<file path="src/rtl/rsc_frame_ctrl.sv">
// rtl/rsc_frame_ctrl.sv - RSC encoder frame sequencer (IDLE/DATA/DRAIN/TAIL); TAIL phase enabled by RSC_CTRL_TAIL_EN
module rsc_frame_ctrl (
    input  logic        clk,
    input  logic        rst_N,
    input  logic [11:0] blk_len,
    input  logic        start,
    input  logic        s_valid,
    input  logic        s_data,
    output logic        s_ready,
    output logic        enc_in,
    output logic        enc_mode,
    output logic        enc_rst_N,
    input  logic        enc_x,
    input  logic        enc_z,
    output logic        m_valid,
    output logic        m_x,
    output logic        m_z,
    output logic        m_last,
    output logic        busy,
    output logic        err
);

    typedef enum logic [1:0] {
        ST_IDLE  = 2'd0,
        ST_DATA  = 2'd1,
        ST_DRAIN = 2'd2,
        ST_TAIL  = 2'd3
    } state_t;

    state_t      r_state;
    logic [11:0] r_k;
    logic [11:0] r_cnt;
    logic        r_v1;
    logic        r_l1;
    logic        w_xfer;
    logic        w_abort;
    logic        w_data_last;
    logic        w_in_vld;
    logic        w_in_last;
    logic        w_keep;

    assign w_xfer      = (r_state == ST_DATA) & s_valid;
    assign w_abort     = (r_state == ST_DATA) & ~s_valid;
    assign w_data_last = w_xfer & (r_cnt == (r_k - 12'd1));

    assign busy      = (r_state != ST_IDLE);
    assign s_ready   = (r_state == ST_DATA);
    assign enc_rst_N = (r_state != ST_IDLE);
    assign enc_in    = (r_state == ST_DATA) & s_data;

`ifdef RSC_CTRL_TAIL_EN
    logic [1:0] r_tcnt;

    // The encoder output lags its input by one cycle, so the last tail cycle is never captured.
    assign w_in_vld  = w_xfer | (r_state == ST_DRAIN) | ((r_state == ST_TAIL) & (r_tcnt != 2'd2));
    assign w_in_last = (r_state == ST_TAIL) & (r_tcnt == 2'd1);
    assign enc_mode  = (r_state == ST_TAIL);
`else
    assign w_in_vld  = w_xfer;
    assign w_in_last = w_data_last;
    assign enc_mode  = 1'b0;
`endif

    always_ff @(posedge clk or negedge rst_N) begin
        if (!rst_N) begin
            r_state <= ST_IDLE;
            r_k     <= 12'd0;
            r_cnt   <= 12'd0;
            err     <= 1'b0;
`ifdef RSC_CTRL_TAIL_EN
            r_tcnt  <= 2'd0;
`endif
        end else begin
            err <= 1'b0;
            case (r_state)
                ST_IDLE: begin
                    if (start) begin
                        if (blk_len != 12'd0) begin
                            r_k     <= blk_len;
                            r_cnt   <= 12'd0;
                            r_state <= ST_DATA;
                        end else begin
                            err <= 1'b1;
                        end
                    end
                end
                ST_DATA: begin
                    if (w_abort) begin
                        r_state <= ST_IDLE;
                        err     <= 1'b1;
                    end else begin
                        r_cnt <= r_cnt + 12'd1;
                        if (w_data_last) begin
                            r_state <= ST_DRAIN;
                        end
                    end
                end
                ST_DRAIN: begin
`ifdef RSC_CTRL_TAIL_EN
                    r_tcnt  <= 2'd0;
                    r_state <= ST_TAIL;
`else
                    r_state <= ST_IDLE;
`endif
                end
`ifdef RSC_CTRL_TAIL_EN
                ST_TAIL: begin
                    r_tcnt <= r_tcnt + 2'd1;
                    if (r_tcnt == 2'd2) begin
                        r_state <= ST_IDLE;
                    end
                end
`endif
                default: r_state <= ST_IDLE;
            endcase
        end
    end

    // An abort also kills the symbol already in flight so nothing follows the err pulse.
    assign w_keep = r_v1 & ~w_abort;

    always_ff @(posedge clk or negedge rst_N) begin
        if (!rst_N) begin
            r_v1    <= 1'b0;
            r_l1    <= 1'b0;
            m_valid <= 1'b0;
            m_x     <= 1'b0;
            m_z     <= 1'b0;
            m_last  <= 1'b0;
        end else begin
            r_v1    <= w_in_vld;
            r_l1    <= w_in_last;
            m_valid <= w_keep;
            m_x     <= w_keep & enc_x;
            m_z     <= w_keep & enc_z;
            m_last  <= w_keep & r_l1;
        end
    end

endmodule

</file>
<file path="config.mk">
export PLATFORM = ihp-sg13g2
export DESIGN_NAME = rsc_frame_ctrl
export DESIGN_NICKNAME = d
export VERILOG_FILES = /design/src/rtl/rsc_frame_ctrl.sv
export SDC_FILE = /design/constraint.sdc
export NUM_CORES = 1
export LEC_CHECK = 0
export BUFFER_PORTS_ARGS = -buffer_cell sg13g2_buf_4
export CORE_MARGIN = 24
export CORE_UTILIZATION = 45
export DETAILED_ROUTE_END_ITERATION = 16
export GPL_ROUTABILITY_DRIVEN = 1
export GPL_TIMING_DRIVEN = 0
export HOLD_SLACK_MARGIN = 0.05
export PLACE_DENSITY = 0.77
export SLEW_MARGIN = 25
export SYNTH_ARGS = -nofsm -noshare
export SYNTH_HDL_FRONTEND = slang
export SYNTH_SLANG_ARGS = --single-unit
</file>
<file path="constraint.sdc">
create_clock -name clk -period 1.6 [get_ports clk]
set_clock_uncertainty 0.15 [all_clocks]
set_input_delay 0.32 -clock clk [delete_from_list [all_inputs] [get_ports clk]]
set_output_delay 0.32 -clock clk [all_outputs]
set_load 0.005 [all_outputs]
</file>
==> results of run 1 <==
-- final cells by class --
type / count / area (sq um) / share of cell area [%]
tie: 1 / 7.26 / 0.193
inverter: 7 / 38.1 / 1.01
clock buffer: 9 / 131 / 3.47
multi-input combinational: 118 / 1400 / 37.1
sequential: 33 / 1620 / 43.1
buffer: 5 / 43.5 / 1.16
clock inverter: 7 / 38.1 / 1.01
timing repair buffer: 40 / 488 / 13.0
-- cells by family (layout without fill, tap and decap cells) --
| kind of cell | after synthesis | in the layout | share of synthesized area, % |
|---|---|---|---|
| flops | 33 | 33 | 52.3 |
| compound gates | 10 | 10 | 3.70 |
| buf+inv | 12 | 68 | 2.64 |
| simple gates | 71 | 71 | 21.7 |
| xor+xnor | 20 | 20 | 9.40 |
| mux | 17 | 17 | 10.0 |
| other cells | 1 | 1 | 0.235 |
-- path summary, 6_finish.rpt --
path | startpoint | end | slack (ns)
min in group asynchronous | rst_N | r_cnt[9] | 0.45
max in group asynchronous | rst_N | err | 0.54
hold / removal | enc_z | m_z | 0.1
setup / recovery | r_k[3] | r_l1 | 0.06
hold reg to reg | r_l1 | m_last | 0.11
setup reg to reg | r_k[3] | r_l1 | 0.06
-- critical path: cells and delay by family (launching register included) --
family                 cells  cell delay (ns)
flip-flops                 1             0.21
buffers and inverters      2             0.23
AO/OA/AOI/OAI              2             0.35
AND/OR/NAND/NOR            3             0.47
-- metrics by stage --
step / utilization, % / setup TNS, ns / power [mW] / hold slack [ns]
final: 57.4 / 0 / 2.02 / 0.0971
after global routing: 57.4 / -0.0754 / 2.11 / 0.0778
after CTS: 56.6 / 0 / 2.03 / 0.0878
after detailed placement: 54.0 / -1.40 / 1.61 / 0.0949
after global placement: 53.1 / -0.685 / 1.59 / 0.0962
after floorplan: - / 0 / 1.49 / 0.0865
-- synthesized netlist by cell type, drive strengths merged (6+ instances only) --
| cell type | instances |
|---|---|
| dfrbpq | 33 |
| nor2 | 18 |
| mux2 | 17 |
| xnor2 | 14 |
| and2 | 10 |
| inv | 7 |
| nand3 | 7 |
| nor2b | 7 |
| xor2 | 6 |
-- registers in the layout, summed over array words and instances, names as in the netlist --
| name | flops |
|---|---|
| err | 1 |
| m_last | 1 |
| m_valid | 1 |
| m_x | 1 |
| m_z | 1 |
| r_cnt | 12 |
| r_k | 12 |
| r_l1 | 1 |
| r_state | 2 |
| r_v1 | 1 |
-- routing by layer --
layer / vias up / GRT usage (%) / wire length, microns
Metal5: - / 0 / 0
Metal4: 0 / 0.0796 / 80
Metal3: 13 / 7.65 / 2530
Metal2: 550 / 10.2 / 2610
Metal1: 698 / - / -
-- repair_timing --
item	in CTS	in global routing
setup endpoints to repair	0	4
resized for setup	0	3
setup buffers	0	5
-- power groups by stage --
| stage | clock network, mW | logic (mW) | registers [mW] |
|---|---|---|---|
| after floorplan | 0 | 0.196 | 1.30 |
| after global placement | 0 | 0.278 | 1.31 |
| after detailed placement | 0 | 0.290 | 1.32 |
| after CTS | 0.433 | 0.292 | 1.30 |
| after global routing | 0.472 | 0.328 | 1.31 |
| final | 0.419 | 0.296 | 1.30 |
==> summary.md, run 1 <==
| Metric | Value |
|---|---|
| Outcome | `finished clean` |
| Clock Sinks | `33` |
| Pre-CTS setup slack | `-0.180 ns` |
| Crit start category | `flip-flop` |
| Post-Place Cells | `199` |
| Required time worst endpoint | `1.55 ns` |
| NumNets Final | `234` |
| H-tree level count | `3` |
| Final hold vios | `0` |
| CP Cell Sequence | `nor4_2 > nand3_1 > buf_2 > or3_1 > a21o_1 > a221oi_1 > buf_1` |
| Instance count of the mapped netlist | `164` |
| Die area | `0.0171 sq mm` |
| CP Class | `reg -> reg` |
| Vias in the first global route | `1371` |
| Worst path max stage delay | `0.22 ns` |
| Critical Path AT | `1.49 ns` |
| # IOs | `29` |
| Hold Crit Class | `in -> reg` |
| Reg clk slew, reported paths | `0.04 ns` |
| Diode count | `0` |
| Layout cell share with drive strength beyond 1 | `20.5%` |
| Pins Over Slew Limit | `0` |
| R2R depth | `7` |
| WHS Path Cells | `2` |
| Synthesized Nets | `183` |
| Largest fanout on the critical path | `4` |
| Chip height | `131 microns` |
| PortBufs | `27` |
| Global-route wire length before repair | `8.52 mm` |
| CTS Buffer Depth | `2` |
| Most frequent cells in the layout | `buf_4, dfrbpq_1, nor2_1, mux2_1, buf_1` |
| Dominant cell type by area after synthesis | `dfrbpq_1` |
| Setup WS post-layout | `0.0622 ns` |
| Worst-Margin Slew | `0.240 ns` |
| Die Wd | `131 microns` |
| Starting DRT DRC Count | `86` |
| Mapped Area | `0.00309 sq mm` |
| DR vias | `1261` |
| Total clock buffers created by CTS | `9` |
| Yosys top cell area share | `52.3%` |
| Drt first pass iters | `4` |
| Fin crit period | `1.54 ns` |
| Core area | `0.00655 sq mm` |
| Largest cells by area after synthesis | `dfrbpq_1, mux2_1, xnor2_1` |
| Leakage | `195 nW` |
| FF+latch count, synth | `33` |
| Worst setup EP type | `flip-flop` |
| Net Sw Frac | `19.1%` |
| Fillers | `362` |
| Final wirelength | `5.21 mm` |
| DRT antenna net count | `0` |
| Tcrit/Tclk final | `96.1%` |
| Antenna violations before repair | `0` |
| Initial Utilization | `47.1%` |
| Largest net degree at the start of global routing | `9` |
| Ys flop type | `dfrbpq_1` |
| Endpoints failing setup | `0` |
| Drc violations | `0` |
| Combinational fraction of design power | `14.7%` |
| Hpwl dp | `4.03 mm` |
| Rows | `21` |
| Highest Clock Rate | `0.650 GHz` |
| Routed WL per cell | `23.7 microns` |
| Tapcells | `0` |
| Sequential fraction of the synthesis area | `52.3%` |
| Commonest non-fill, non-tap cell in the layout | `buf_4` |
| Library cells used by synthesis | `30` |
| Mean Syn Cell Area | `18.8 sq um` |
| Final non-filler cell total | `220` |
| Sequential Power Share | `64.6%` |
| CTS Hold Bufs | `0` |
| Total Routing Usage GR | `4.42%` |
| Mean number of vias per cell | `5.73` |
| Slowest CP cell | `a221oi_1` |
| Rel. slew slack | `90.4%` |
| Final instance area | `0.00376 sq mm` |
| Internal power component | `1.63 mW` |
| Clock root buffer master | `buf_4` |
| Clock latency on the worst-skew pair | `0.22 ns` |
| Synth Warn # | `1` |
| CTS tree | `built` |
| Pwr Density | `537 mW/mm^2` |
| Clock Power Share | `20.7%` |
| Total global routing overflow | `0` |
| Max_cap viols | `0` |
| GP Congestion | `0.528` |
| Area growth, synth to finish | `21.7%` |
| Sw power | `0.385 mW` |
| VDD IR-drop max | `5.50 mV` |
| Max-fanout violation count | `0` |
| DP Area | `0.00354 sq mm` |
Note: power is estimated with default switching activity, not from simulation.
==> inputs of run 2 (changes only) <==
--- a/config.mk
+++ b/config.mk
@@ -12,7 +12,7 @@
 export GPL_ROUTABILITY_DRIVEN = 1
 export GPL_TIMING_DRIVEN = 0
 export HOLD_SLACK_MARGIN = 0.05
-export PLACE_DENSITY = 0.77
+export PLACE_DENSITY = 0.8
 export SLEW_MARGIN = 25
 export SYNTH_ARGS = -nofsm -noshare
 export SYNTH_HDL_FRONTEND = slang
==> constraint.sdc (replaced) <==
create_clock -name clk -period 1.4 [get_ports clk]
set_clock_uncertainty 0.15 [all_clocks]
set_input_delay 0.28 -clock clk [delete_from_list [all_inputs] [get_ports clk]]
set_output_delay 0.28 -clock clk [all_outputs]
set_load 0.005 [all_outputs]
==> run 2 against run 1 <==
Net effect:
- the flow now finishes with violations (setup timing)
- total power grew 17%
- critical path type unchanged
- count of clock-buffer cells in the layout is the same
- routed wire length grew 8.1%
- worst hold slack gained 0.0090 ns
- sequential power grew 15%
- cell count grew 6.8%
==> summary.md, run 2 (synthesis gave the netlist of run 1 again) <==
| Metric | Value |
|---|---|
| Outcome | `complete, but fails checks` |
| Failing checks | `setup timing` |
| Critical Path AT | `1.36 ns (-0.13 ns)` |
| R2R depth | `7 (unchanged)` |
| Final instance area | `0.00397 sq mm (+5.6%)` |
| Reg clk slew, reported paths | `0.04 ns (about the same)` |
| CTS Buffer Depth | `2 (unchanged)` |
| Setup WS post-layout | `-0.00528 ns (-0.0675 ns)` |
| Clock root buffer master | `buf_4` |
| Net Sw Frac | `19.3% (+0.22 points)` |
| Rows | `21 (unchanged)` |
| CTS tree | `built` |
| Pre-CTS setup slack | `-0.335 ns (-0.155 ns)` |
| Internal power component | `1.90 mW (+16%)` |
| Worst-Margin Slew | `0.234 ns (-0.00616 ns)` |
| # IOs | `29 (unchanged)` |
| Combinational fraction of design power | `16.6% (+1.9 points)` |
| Diode count | `0 (unchanged)` |
| Hpwl dp | `4.15 mm (+2.9%)` |
| Total clock buffers created by CTS | `9 (unchanged)` |
| Area growth, synth to finish | `28.6%` |
| Max_cap viols | `0 (unchanged)` |
| CP Class | `reg -> reg` |
| Global-route wire length before repair | `8.76 mm (+2.9%)` |
| Hold Crit Class | `in -> reg` |
| Layout cell share with drive strength beyond 1 | `26.8% (+6.4 points)` |
| Die area | `0.0171 sq mm (unchanged)` |
| NumNets Final | `249 (+6.4%)` |
| Mean number of vias per cell | `5.53 (-3.5%)` |
| Routed WL per cell | `24.0 microns (+1.2%)` |
| Commonest non-fill, non-tap cell in the layout | `buf_4` |
| WHS Path Cells | `2 (unchanged)` |
| Rel. slew slack | `90.7% (+0.25 points)` |
| Largest registers | `r_cnt: 12 flops, r_k: 12 flops, r_state: 2 flops` |
| Tapcells | `0 (unchanged)` |
| Final wirelength | `5.63 mm (+8.1%)` |
| Chip height | `131 microns (unchanged)` |
| Endpoints failing setup | `1 (+1)` |
| Sw power | `0.455 mW (+18%)` |
| Tcrit/Tclk final | `100% (+4.3 points)` |
| Crit start category | `flip-flop` |
| DP Area | `0.00353 sq mm (-0.20%)` |
| Hold slack final | `0.106 ns (+0.00899 ns)` |
| Clock Power Share | `20.2% (-0.5 points)` |
| Antenna violations before repair | `0 (unchanged)` |
| Pins Over Slew Limit | `0 (unchanged)` |
| Total power | `2.36 mW (+17%)` |
| Most frequent cells in the layout | `buf_4, dfrbpq_1, buf_1, nor2_1, mux2_1` |
| Initial Utilization | `47.1% (unchanged)` |
| Final hold vios | `0 (unchanged)` |
| Vias in the first global route | `1380 (+0.66%)` |
| Required time worst endpoint | `1.35 ns (-0.20 ns)` |
| Max-fanout violation count | `0 (unchanged)` |
| Highest Clock Rate | `0.712 GHz (+9.4%)` |
| Die Wd | `131 microns (unchanged)` |
| Drc violations | `0 (unchanged)` |
| Clock Sinks | `33 (unchanged)` |
| Core area | `0.00655 sq mm (unchanged)` |
| Fin crit period | `1.41 ns (-0.133 ns)` |
| Largest fanout on the critical path | `3 (-1)` |
| H-tree level count | `3 (unchanged)` |
| Starting DRT DRC Count | `70 (-19%)` |
| PortBufs | `27 (unchanged)` |
| Clock latency on the worst-skew pair | `0.22 ns (about the same)` |
| GP Congestion | `0.532 (+0.78%)` |
| VDD IR-drop max | `8.83 mV (+61%)` |
| Largest net degree at the start of global routing | `9 (unchanged)` |
| RSZ-0062 raised after global routing | `yes` |
| Total Routing Usage GR | `4.67% (+0.24 points)` |
| Worst setup EP type | `flip-flop` |
| Leakage | `187 nW (-4.0%)` |
| DR vias | `1300 (+3.1%)` |
| Total global routing overflow | `0 (unchanged)` |
| DRT antenna net count | `0 (unchanged)` |
| Pwr Density | `593 mW/mm^2 (+11%)` |
| Drt first pass iters | `4 (unchanged)` |
| Post-layout util | `60.6% (+3.2 points)` |
| Sequential Power Share | `63.2% (-1.4 points)` |
[run 2: cell types whose count changed in the layout (fill, tap and decap cells not counted), sizes merged]
cell	previous run	this run
dlygate4sd3	0	2
buf	54	67
[run 2: layer usage]
layer | vias up | wire (microns) | track usage [%]
Metal1 | 728 | - | -
Metal2 | 560 | 2950 | 10.8
Metal3 | 12 | 2630 | 8.02
Metal4 | 0 | 46 | 0.186
Metal5 | - | 0 | 0
[run 2: repair_timing]
item / in CTS / in global routing
pin swaps: 11 / 11
gates resized for setup: 9 / 11
setup endpoints to repair: 13 / 20
hold endpoints to repair: 2 / 0
setup buffers: 7 / 12
hold buffers: 2 / 0
[run 2: worst max-delay path: stages, from the launching register on]
cell and delay (ns):
dfrbpq_2 0.19, nor4_2 0.19, nand3_1 0.13, buf_4 0.11
or3_1 0.13, a21o_1 0.11, a221oi_1 0.19, o21ai_1 0.08
[run 2: worst paths after layout]
kind / startpoint / to / slack [ns]
min in group asynchronous: rst_N / r_state[1] / 0.24
hold reg to reg: r_l1 / m_last / 0.11
hold / removal: blk_len[5] / r_k[5] / 0.11
setup / recovery: r_k[2] / r_state[0] / -0.005
setup reg to reg: r_k[2] / r_state[0] / -0.005
max in group asynchronous: rst_N / r_cnt[3] / 0.29
[run 2: cell type report]
| type | count | area (sq um) |
|---|---|---|
| flip-flops and latches | 33 | 1630 |
| plain buffers | 5 | 43.5 |
| multi-input cells | 118 | 1440 |
| clock buffers | 9 | 131 |
| clock inverters | 7 | 38.1 |
| inverters | 7 | 38.1 |
| repair buffers | 55 | 642 |
| fillers | 340 | 2580 |
| tie cells | 1 | 7.26 |
[run 2: power groups by stage]
stage	Sequential (mW)	Clock (mW)	Combinational, mW
after floorplan	1.48	0	0.224
after global placement	1.50	0	0.318
after detailed placement	1.51	0	0.333
after CTS	1.49	0.486	0.363
after global routing	1.50	0.533	0.432
final	1.49	0.476	0.392
[run 2: per-stage QoR]
| stage | instances | setup TNS (ns) |
|---|---|---|
| after floorplan | 164 | 0 |
| after global placement | 191 | -2.87 |
| after detailed placement | 198 | -4.43 |
| after CTS | 223 | -0.0373 |
| after global routing | 235 | -0.258 |
| final | 235 | -0.00528 |
==> inputs of run 3 (changes only) <==
--- a/config.mk
+++ b/config.mk
@@ -13,6 +13,7 @@
 export GPL_TIMING_DRIVEN = 0
 export HOLD_SLACK_MARGIN = 0.05
 export PLACE_DENSITY = 0.8
+export SETUP_SLACK_MARGIN = 0.4
 export SLEW_MARGIN = 25
 export SYNTH_ARGS = -nofsm -noshare
 export SYNTH_HDL_FRONTEND = slang
==> run 3 against run 2 <==
Net effect:
- the flow still finishes with violations (setup timing)
- final area up 13%
- first-iteration DRC count up 74%
- cell count rose by 9.4%
- die area did not move
- worst setup slack lost 0.051 ns
- critical path depth is 1 lower
- routed wire length grew 18%
- critical endpoint unchanged
==> summary.md, run 3 (synthesis gave the netlist of run 1 again) <==
| Metric | Value |
|---|---|
| Clock Power Share | `19.7% (-0.5 points)` |
| Worst-Margin Slew | `0.247 ns (+0.0133 ns)` |
| H-tree level count | `3 (unchanged)` |
| RSZ-0062 raised after global routing | `yes` |
| Outcome | `complete, but fails checks` |
| VDD IR-drop max | `4.95 mV (-44%)` |
| Area growth, synth to finish | `45.2%` |
| Tapcells | `0 (unchanged)` |
| Hpwl dp | `4.76 mm (+15%)` |
| GP Congestion | `0.532 (about the same)` |
| Highest Clock Rate | `0.687 GHz (-3.5%)` |
| Drc violations | `0 (unchanged)` |
| Diode count | `0 (unchanged)` |
| Largest net degree at the start of global routing | `9 (unchanged)` |
| Setup WS post-layout | `-0.0563 ns (-0.0510 ns)` |
| Internal power component | `1.99 mW (+4.7%)` |
| Starting DRT DRC Count | `122 (+74%)` |
| DP Area | `0.00371 sq mm (+4.9%)` |
| Final instance area | `0.00449 sq mm (+13%)` |
| Initial Utilization | `47.1% (unchanged)` |
| PortBufs | `27 (unchanged)` |
| Reg2reg end | `r_state[0]` |
| Tcrit/Tclk final | `104% (+3.6 points)` |
| DR vias | `1504 (+16%)` |
| Worst path max stage delay | `0.20 ns (about the same)` |
| Clock Sinks | `33 (unchanged)` |
| DRT antenna net count | `0 (unchanged)` |
| Critical Path AT | `1.41 ns (+0.05 ns)` |
| CTS tree | `built` |
| Fin crit period | `1.46 ns (+0.0510 ns)` |
| Final setup TNS | `-0.109 ns (-0.104 ns)` |
| Drt first pass iters | `4 (unchanged)` |
| Routed WL per cell | `25.9 microns (+7.9%)` |
| Total Routing Usage GR | `5.39% (+0.73 points)` |
| Hold Crit Class | `in -> reg` |
| Most frequent cells in the layout | `buf_1, buf_4, dfrbpq_1, mux2_1, xnor2_1` |
| Reg clk slew, reported paths | `0.04 ns (about the same)` |
| Post-Place Cells | `199 (+0.51%)` |
| Clock latency on the worst-skew pair | `0.23 ns (about the same)` |
| Commonest non-fill, non-tap cell in the layout | `buf_1` |
| CP Class | `reg -> reg` |
| Fillers | `284 (-16%)` |
| Stages on worst setup path | `6 (-1)` |
| Mean number of vias per cell | `5.85 (+5.8%)` |
| Clock root buffer master | `buf_4` |
| Endpoints failing setup | `2 (+1)` |
| Chip height | `131 microns (unchanged)` |
| Final hold vios | `0 (unchanged)` |
| Pwr Density | `559 mW/mm^2 (-5.8%)` |
| Slack of the worst reg-to-reg path | `-0.06 ns (-0.05 ns)` |
| Leakage | `171 nW (-8.5%)` |
| Die Wd | `131 microns (unchanged)` |
| Family with the most delay on the worst path | `simple AND/OR/NAND/NOR gates` |
| Pre-CTS setup slack | `-0.275 ns (+0.0598 ns)` |
| Max_cap viols | `0 (unchanged)` |
| Combinational fraction of design power | `21.0% (+4.4 points)` |
| Final wirelength | `6.65 mm (+18%)` |
| Net Sw Frac | `20.6% (+1.3 points)` |
| Worst setup EP type | `flip-flop` |
| Post-layout util | `68.5% (+7.8 points)` |
| Setup crit end | `r_state[0]` |
| WHS Path Cells | `2 (unchanged)` |
| Total global routing overflow | `0 (unchanged)` |
| Sw power | `0.515 mW (+13%)` |
| Die area | `0.0171 sq mm (unchanged)` |
| Total clock buffers created by CTS | `9 (unchanged)` |
| Max-fanout violation count | `0 (unchanged)` |
| Rows | `21 (unchanged)` |
| Core area | `0.00655 sq mm (unchanged)` |
| Buf/Inv on CP | `0 (-1)` |
| NumNets Final | `271 (+8.8%)` |
| CTS Buffer Depth | `2 (unchanged)` |
| Hold slack final | `0.0904 ns (-0.0156 ns)` |
| Total power | `2.51 mW (+6.3%)` |
| Global-route wire length before repair | `10.1 mm (+16%)` |
| Failing checks | `setup timing` |
| Vias in the first global route | `1520 (+10%)` |
| Largest fanout on the critical path | `3 (unchanged)` |
| Required time worst endpoint | `1.35 ns (about the same)` |
| Layout cell share with drive strength beyond 1 | `32.7% (+5.9 points)` |
| Antenna violations before repair | `0 (unchanged)` |
| Slowest CP cell | `nor4_2` |
| Rel. slew slack | `90.1% (-0.53 points)` |
| Largest registers | `r_cnt: 12 flops, r_k: 12 flops, r_state: 2 flops` |
| R2R depth | `6 (-1)` |
| Sequential Power Share | `59.3% (-3.9 points)` |
| Crit path from | `r_k[2]` |
| Final non-filler cell total | `257 (+9.4%)` |
| Pins Over Slew Limit | `0 (unchanged)` |
| CP Cell Sequence | `nor4_2 > nand3_1 > or3_1 > a21o_1 > a221oi_1 > o21ai_1` |
| # IOs | `29 (unchanged)` |
| Crit start category | `flip-flop` |
| Crit Reg-Reg Startpoint | `r_k[2]` |
## run 3: cell types whose count changed in the layout (fill, tap and decap cells not counted), sizes merged
cell  previous run  this run
buf             67        89
## run 3: timing repair
| item | CTS | global route |
|---|---|---|
| endpoints found under the setup margin | 33 | 43 |
| setup buffers | 33 | 7 |
| hold buffers | 1 | 1 |
| pin swaps | 19 | 8 |
| endpoints found under the hold margin | 1 | 1 |
| resized for setup | 36 | 6 |
## run 3: layer usage
metal | wire length, microns | track usage, %
Metal3 | 2830 | 8.52
Metal2 | 3620 | 13.6
Metal5 | 2 | 0
Metal4 | 190 | 0
## run 3: how the worst min path moves through the flow
| stage | start | to |
|---|---|---|
| 3_5_place_dp | r_l1 | m_last |
| 5_1_grt | blk_len[7] | r_k[7] |
| 3_3_place_gp | r_l1 | m_last |
| 6_report | blk_len[7] | r_k[7] |
| 4_1_cts | enc_z | m_z |
| 2_1_floorplan | r_state[1] | err |
## run 3: area by class of cell
cell class	instances	area, sq um	area share [%]
Buffer	5	131	2.91
Clock buffer	9	131	2.91
Clock inverter	7	38.1	0.849
Inverter	7	56.2	1.25
Multi-Input combinational cell	118	1480	33.0
Sequential cell	33	1630	36.4
Tie cell	1	7.26	0.162
Timing Repair Buffer	77	1010	22.6
## run 3: power groups by stage
stage          Sequential [mW]  Clock (mW)  Combinational, mW
6_report                  1.49       0.492              0.527
5_1_grt                   1.49       0.545              0.564
4_1_cts                   1.48       0.498              0.505
3_5_place_dp              1.51           0              0.379
3_3_place_gp              1.50           0              0.355
2_1_floorplan             1.49           0              0.259
